`src/rtl/dbus_pkg.sv`:
```
// Shared address map and register field positions for the data bus responder.
package dbus_pkg;
    localparam logic [31:0] RAM_BASE   = 32'h0000_0000;
    localparam logic [31:0] GPIO_OUT_A = 32'h0000_1000;
    localparam logic [31:0] GPIO_IN_A  = 32'h0000_1004;
    localparam logic [31:0] CYCLE_A    = 32'h0000_1008;
    localparam logic [31:0] TCMP_A     = 32'h0000_100C;
    localparam logic [31:0] TSTAT_A    = 32'h0000_1010;
    localparam logic [31:0] ERRCLR_A   = 32'h0000_1014;

    localparam int TSTAT_FLAG = 0;
    localparam int TSTAT_EN   = 1;
endpackage

```
`src/rtl/dbus_timer.sv`:
```
// Free-running cycle counter plus compare timer with sticky match flag and masked irq.
module dbus_timer
    import dbus_pkg::*;
(
    input  logic        clk,
    input  logic        rst_n,
    input  logic        cycle_we,
    input  logic        tcmp_we,
    input  logic        tstat_we,
    input  logic [31:0] wdata,
    output logic [31:0] cycle,
    output logic [31:0] tcmp,
    output logic        enable,
    output logic        flag,
    output logic        irq
);
    always_ff @(posedge clk or negedge rst_n) begin
        if (!rst_n) begin
            cycle  <= '0;
            tcmp   <= '0;
            enable <= 1'b0;
            flag   <= 1'b0;
        end else begin
            cycle <= cycle_we ? wdata : cycle + 32'd1;
            if (tcmp_we)
                tcmp <= wdata;
            if (tstat_we)
                enable <= wdata[TSTAT_EN];
            // A match in the same cycle as a W1C keeps the flag set.
            if (enable && (cycle == tcmp))
                flag <= 1'b1;
            else if (tstat_we && wdata[TSTAT_FLAG])
                flag <= 1'b0;
        end
    end

    assign irq = flag & enable;
endmodule

```
`src/rtl/data_bus_responder.sv`:
```
// MEM-stage responder: data RAM, GPIO, cycle counter/timer and sticky bus error.
module data_bus_responder
    import dbus_pkg::*;
#(
    parameter int RAM_WORDS = 64,
    parameter int GPIO_W    = 8
) (
    input  logic              clk,
    input  logic              rst_n,
    input  logic [31:0]       bAddr,
    input  logic [31:0]       bWData,
    input  logic              MemRead,
    input  logic              MemWrite,
    output logic [31:0]       bRData,
    output logic [GPIO_W-1:0] gpio_out,
    input  logic [GPIO_W-1:0] gpio_in,
    output logic              irq,
    output logic              bus_err
);
    localparam int AW = $clog2(RAM_WORDS);

    logic [31:0]       ram [RAM_WORDS];
    logic [31:0]       ram_off;
    logic              ram_hit, hit_gout, hit_gin, hit_cyc, hit_tcmp, hit_tstat, hit_eclr;
    logic              mapped;
    logic [GPIO_W-1:0] gin_s1, gin_s2;
    logic [31:0]       cycle, tcmp;
    logic              enable, flag;

    // Offset compare also rejects addresses below the base via wraparound.
    assign ram_off   = bAddr - RAM_BASE;
    assign ram_hit   = ram_off < 32'(RAM_WORDS * 4);
    assign hit_gout  = bAddr[31:2] == GPIO_OUT_A[31:2];
    assign hit_gin   = bAddr[31:2] == GPIO_IN_A[31:2];
    assign hit_cyc   = bAddr[31:2] == CYCLE_A[31:2];
    assign hit_tcmp  = bAddr[31:2] == TCMP_A[31:2];
    assign hit_tstat = bAddr[31:2] == TSTAT_A[31:2];
    assign hit_eclr  = bAddr[31:2] == ERRCLR_A[31:2];
    assign mapped    = ram_hit | hit_gout | hit_gin | hit_cyc | hit_tcmp | hit_tstat | hit_eclr;

    always_ff @(posedge clk) begin
        if (MemWrite && ram_hit)
            ram[ram_off[AW+1:2]] <= bWData;
    end

    always_ff @(posedge clk or negedge rst_n) begin
        if (!rst_n) begin
            gpio_out <= '0;
            gin_s1   <= '0;
            gin_s2   <= '0;
            bus_err  <= 1'b0;
        end else begin
            gin_s1 <= gpio_in;
            gin_s2 <= gin_s1;
            if (MemWrite && hit_gout)
                gpio_out <= bWData[GPIO_W-1:0];
            if (MemWrite && hit_eclr)
                bus_err <= 1'b0;
            else if ((MemRead || MemWrite) && !mapped)
                bus_err <= 1'b1;
        end
    end

    dbus_timer u_timer (
        .clk      (clk),
        .rst_n    (rst_n),
        .cycle_we (MemWrite & hit_cyc),
        .tcmp_we  (MemWrite & hit_tcmp),
        .tstat_we (MemWrite & hit_tstat),
        .wdata    (bWData),
        .cycle    (cycle),
        .tcmp     (tcmp),
        .enable   (enable),
        .flag     (flag),
        .irq      (irq)
    );

    always_comb begin
        bRData = '0;
        if (MemRead) begin
            if (ram_hit)
                bRData = ram[ram_off[AW+1:2]];
            else if (hit_gout)
                bRData[GPIO_W-1:0] = gpio_out;
            else if (hit_gin)
                bRData[GPIO_W-1:0] = gin_s2;
            else if (hit_cyc)
                bRData = cycle;
            else if (hit_tcmp)
                bRData = tcmp;
            else if (hit_tstat) begin
                bRData[TSTAT_FLAG] = flag;
                bRData[TSTAT_EN]   = enable;
            end
        end
    end
endmodule

```
`config.mk`:
```
export PLATFORM = asap7
export DESIGN_NAME = data_bus_responder
export DESIGN_NICKNAME = d
export VERILOG_FILES = /design/src/rtl/dbus_pkg.sv /design/src/rtl/dbus_timer.sv /design/src/rtl/data_bus_responder.sv
export SDC_FILE = /design/constraint.sdc
export NUM_CORES = 2
export LEC_CHECK = 0
export ABC_AREA = 1
export BUFFER_PORTS_ARGS = -buffer_cell BUFx2_ASAP7_75t_R
export CAP_MARGIN = 20
export CORE_MARGIN = 1
export CORE_UTILIZATION = 30
export CORNER = WC
export CTS_BUF_LIST = BUFx8_ASAP7_75t_R BUFx16f_ASAP7_75t_R
export CTS_CLUSTER_SIZE = 14
export DETAILED_ROUTE_END_ITERATION = 7
export PLACE_DENSITY = 0.44
export SYNTH_ARGS = -nofsm -noshare
export SYNTH_HDL_FRONTEND = slang
export SYNTH_SLANG_ARGS = --single-unit
```
`constraint.sdc`:
```
# times in ps, capacitances in fF
create_clock -name clk -period 1943 [get_ports clk]
set_input_delay 388.6 -clock clk [delete_from_list [all_inputs] [get_ports clk]]
set_output_delay 388.6 -clock clk [all_outputs]
set_load 0.5 [all_outputs]
```
-- Word level (Yosys, flattened, before mapping)
Memory sizes are Yosys's and may differ from the RTL's.
Cells that the tools add are included.
- reduce and logical (&&, ||, !) cells: 10
- equal/unequal tests: 7
- muxes and demuxes: 17
- multiply operators: 0
- bitwise gates (word level): 10
- add/subtract/negate cells: 1
- shift operators: 0
- div/mod/pow operators: 0
- magnitude comparators: 1
- operator list (operator ; count):
    30-bit by 11-bit equality test with 1-bit output, second input constant ; 6
    32-bit two-way mux ; 4
    24-bit two-way mux ; 2
    32-bit by 1-bit adder with 32-bit output, second input constant ; 1
    32-bit equality test ; 1
    32-bit by 9-bit less-than comparator with 1-bit output, second input constant ; 1
    30-bit two-way mux ; 1
    8-bit two-way mux ; 2
    1-bit logical AND ; 6
    1-bit two-way mux ; 6
    1-bit bitwise OR ; 6
    1-bit bitwise AND ; 4
    2-bit two-way mux ; 2
    2-bit nonzero test ; 2
    1-bit zero test ; 1
    1-bit logical OR ; 1
- ROM bits: 0
- bits in registers: 91
- bits in writable memories: 2048
- latch bits: 0
- logic and storage cells: 55
- memories kept: 1
- memories (memory ; depth ; bits a word ; read ports ; clocked after Yosys merged registers in ; wr ports ; line ; RTL):
    ram ; 64 ; 32 ; 1 ; 0 ; 1 ; data_bus_responder.sv:22 ; logic [31:0] ram [RAM_WORDS];

-- Logic depth before layout (Yosys ltp)
- depth in word-level cells: 11
- depth in mapped cells: 12

-- By module
Synthesis repeated with hierarchy kept, for this count alone.
- cell total of the unflattened synthesis: 13352
- area total of the unflattened synthesis: 1629.534 µm²
- modules (own cells, without submodules) (module ; cells each ; sequential area each (µm²) ; instances ; area an instance (µm²)):
    data_bus_responder ; 12859 ; 606.674 ; 1 ; 1565.790
    dbus_timer ; 493 ; 25.019 ; 1 ; 63.744

-- Worst setup path before layout
Ideal clock, no wire load.
- kind: input port to output port
- start point: input port bAddr[7]
- end point: output port bRData[6]
- cell stages on the path: 11
- arrival: 777.3 ps
- buffers on the path: 2
- path slack: 777.1 ps
- cell sequence: BUFx3 > NOR2x2 > NAND2x2 > NOR2x1 > NAND3x2 > NOR2x1 > AND2x2 > BUFx2 > AO22x1 > NOR2x1 > AOI21x1
- longest elaborated chain between the ends: 7
- elaborated cells between the ends (all ways): 12
- RTL lines (element ; line ; RTL):
    start, declared ; data_bus_responder.sv:10 ; input logic [31:0] bAddr,
    branches (longest 5 deep; another with 32-bit by 9-bit less-than comparator with 1-bit output) ; - ;
    32-bit two-way mux (*) ; data_bus_responder.sv:81 ; if (ram_hit)
    32-bit two-way mux (*) ; data_bus_responder.sv:80 ; if (MemRead) begin
    end, declared ; data_bus_responder.sv:14 ; output logic [31:0] bRData,
Mark *: on every way between the ends.

-- Final worst setup path
- start point: input port bAddr[2]
- end point: output port bRData[30]
- longest elaborated chain between the ends: 7
- elaborated cells between the ends (all ways): 12
- RTL lines (element ; line):
    branches (longest 5 deep; another with 32-bit by 9-bit less-than comparator with 1-bit output) ; -
    32-bit two-way mux (*) ; data_bus_responder.sv:81
    32-bit two-way mux (*) ; data_bus_responder.sv:80
Marked as above.

==> results.ini <==
[status]
status = completed

[worst_setup_path]
worstSetupPathType = in2out
endpoint_kind = primary output
path_cells = BUFx8 > INVx4 > BUFx5 > BUFx5 > OA21x2 > OAI21x1 > AO21x1 > AOI21x1 > OAI21x1 > NAND2x1 > OAI21x1 > AOI21x1 > BUFx2
critPathMaxFanout = 61
reg2reg_depth = 8
rrSetupSlack_ps = 1338
worstReg2RegStart = u_timer.cycle[0]$_DFF_PN0_
crit_arrival_ps = 1292
setup.worst_path.start_class = input pin
crit_slowest_cell = BUFx5
required_ps = 1554
regToRegEndpoint = u_timer.cycle[25]$_DFF_PN0_
path_buf_inv = 5
cpPeakStageDelay_ps = 142
critPathTopFamily = buffers and inverters
cpMostUsedCell = OAI21x1

[grt]
grt_overflow = 0
grt_max_degree = 78
grt_pass1_vias = 102000
grt_use_total = 0.106
grt_pass1_wl_mm = 73.0

[clock_tree]
cts.sinks = 2139
cts_buffer_depth = 4
cts_resized = 0
cts_made_buffers = 175
holdBufCountCts = 0
post-cts-setup-buffers = 0
clkSlewWorstSetupHoldPaths_ps = 19
cts-root-buf = BUFx16f
cts_tree = built
htree_levels = 4
insertion_delay_ps = 162

[placed_design]
io_buffers = 115
dp_hpwl_mm = 32.6
gp_congestion = 0.593
place_area_um2 = 1620

[synth]
syn_area_um2 = 1650
synth-seq-area-share = 0.382
synth_top_flop_cell = DFFHQNx1
yosysTopAreaCellShare = 0.361
synth.top_cells.by_count = 4564 x OAI21x1, 2134 x INVx1, 2048 x DFFHQNx1
syn_avg_cell_area_um2 = 0.126
yosysWarnings = 1
synth.distinct_cells = 41
ys_seq_elements = 2139
synthTopCellsByArea = DFFHQNx1 36%, OAI21x1 32%, INVx1 5.6%
synth_top_area_cell = DFFHQNx1
synthCells = 13100
async_reset_ff_frac = 0.0425
yosysMostFrequentCell = OAI21x1

[floorplan]
die_h_um = 76.3
rows = 274
die_w_um = 76.3
num_io_pins = 118
core-area_um2 = 5490
die_area_um2 = 5810
start_util = 0.301

[hold_path]
holdPathStages = 1
min_from = gin_s1[7]$_DFF_PN0_
min_to = gin_s2[7]$_DFF_PN0_
hold_path.class = reg2reg

[timing]
tightest_slew_ps = 302
fin_crit_sh = 0.865
setup_tns_ps = 0
slew_violations = 0
fmax_mhz = 595
finalClockSkew_ps = 14.7
hold_viol = 0
fin_crit_ps = 1680
rsz0062_at_grt = no
whs_ps = 64.3
slew_headroom = 0.0576
setup_viol = 0

[layout]
final_cell_area_um2 = 1680
n_antenna_cell = 0
syn2layout_area_growth_pct = 1.71
final_core_util = 0.306
drive_gt1_frac = 0.126
nNetsFinal = 12600

[detailed_routing]
avgRoutedWirePerCell_um = 4.00
drt_iter0_drc = 1390
wirelength_mm = 53.3
viasPerCell = 8.93
via_count = 119000
ant_nets = 0
first_pass_iters = 4
drc = 0

[flow_run]
drv.max_cap_violation_count = 0

[power]
p_leak_nw = 22200
vdd_drop_max_mv = 0.832
power_density_nw_per_um2 = 1260
fin_total_pwr_w = 0.00212

how the worst max path moves through the flow:
stage                  start    endpoint  slack (ps)  depth (start not counted)
global placement    bAddr[2]   bRData[2]         309                         13
finish              bAddr[2]  bRData[30]         263                         13
floorplan           bAddr[7]   bRData[6]         777                         11
detailed placement  bAddr[2]   bRData[2]         315                         13
CTS                 bAddr[2]   bRData[2]         314                         13
global route        bAddr[2]   bRData[2]         253                         13
stage by stage:
step	std cells	setup slack (ps)
after floorplan	13200	777
after global placement	13100	309
after global routing	13300	253
after CTS	13300	314
after detailed placement	13100	315
final	13300	263
worst register-to-register path, stage by stage, from the launching register on:
cell and delay, ps:
DFFASRHQNx1 113, NOR2x1 59, NAND2x1 53, NOR3x1 45, NAND3x1 61, NOR3x1 85, NAND2x1 69, XOR2x2 47
OA21x2 31
cell type report:
class	count	area, um2
fillers	24300	3810
multi-input cells	7478	823
flip-flops and latches	2139	632
inverters	2136	95.5
clock buffers	184	58.7
repair buffers	469	43.3
well taps	824	24.0
tie cells	91	3.98
clock inverters	16	2.11
flip-flops by register name (all words and copies together) (netlist names):
| name | cells |
|---|---|
| ram | 2048 |
| gin_s1 | 8 |
| gin_s2 | 8 |
| u_timer.flag | 1 |
| u_timer.cycle | 32 |
| gpio_out | 8 |
| bus_err | 1 |
| u_timer.enable | 1 |
| u_timer.tcmp | 32 |
power breakdown:
group	internal, W	total [W]	switching, W
sequential	0.00102	0.00103	0.000000171
clock	0.000506	0.000904	0.000397
combinational	0.0000428	0.000184	0.000125
placed cells by master, fill, tap and decap left out, types with 4 or more instances in the layout:
cell         count
NAND2x1        472
INVx1         2096
TIEHIx1         91
AND3x1         101
AND4x1           4
BUFx16f        182
AOI211x1        16
BUFx8            5
NAND3x1         17
OA21x2         807
XOR2x2          11
NAND2x2          7
OR2x2            8
BUFx5          117
NOR3x1           7
AOI22x1         32
DFFASRHQNx1     91
INVx3            8
BUFx3           96
OR3x1           62
AO21x1         692
AND2x2          20
BUFx2          221
XNOR2x2          6
NOR2x1         227
BUFx6f          31
AO221x1          4
AO22x1         267
INVx4           40
DFFHQNx1      2048
OAI22x1         10
AOI21x1        128
OAI21x1       4564
metal layers:
layer | vias up | global-route usage | wire (um)
M7 | - | 0 | 19
M6 | 2 | 0 | 0
M5 | 2 | 0.0138 | 959
M4 | 494 | 0.0250 | 4640
M3 | 6533 | 0.220 | 26000
M2 | 70500 | 0.256 | 21700
M1 | 41600 | - | -
kinds of logic after synthesis:
kind of cell,Yosys count,share of synthesized area
other,1,0.0000264
DFF,2139,0.382
and+or+nand+nor,938,0.0514
AOI/OAI and AO/OA,6523,0.445
buffers and inverters,3462,0.121
xor gates and xnor gates,17,0.00165
No activity file was read; power rests on OpenSTA's default activity.
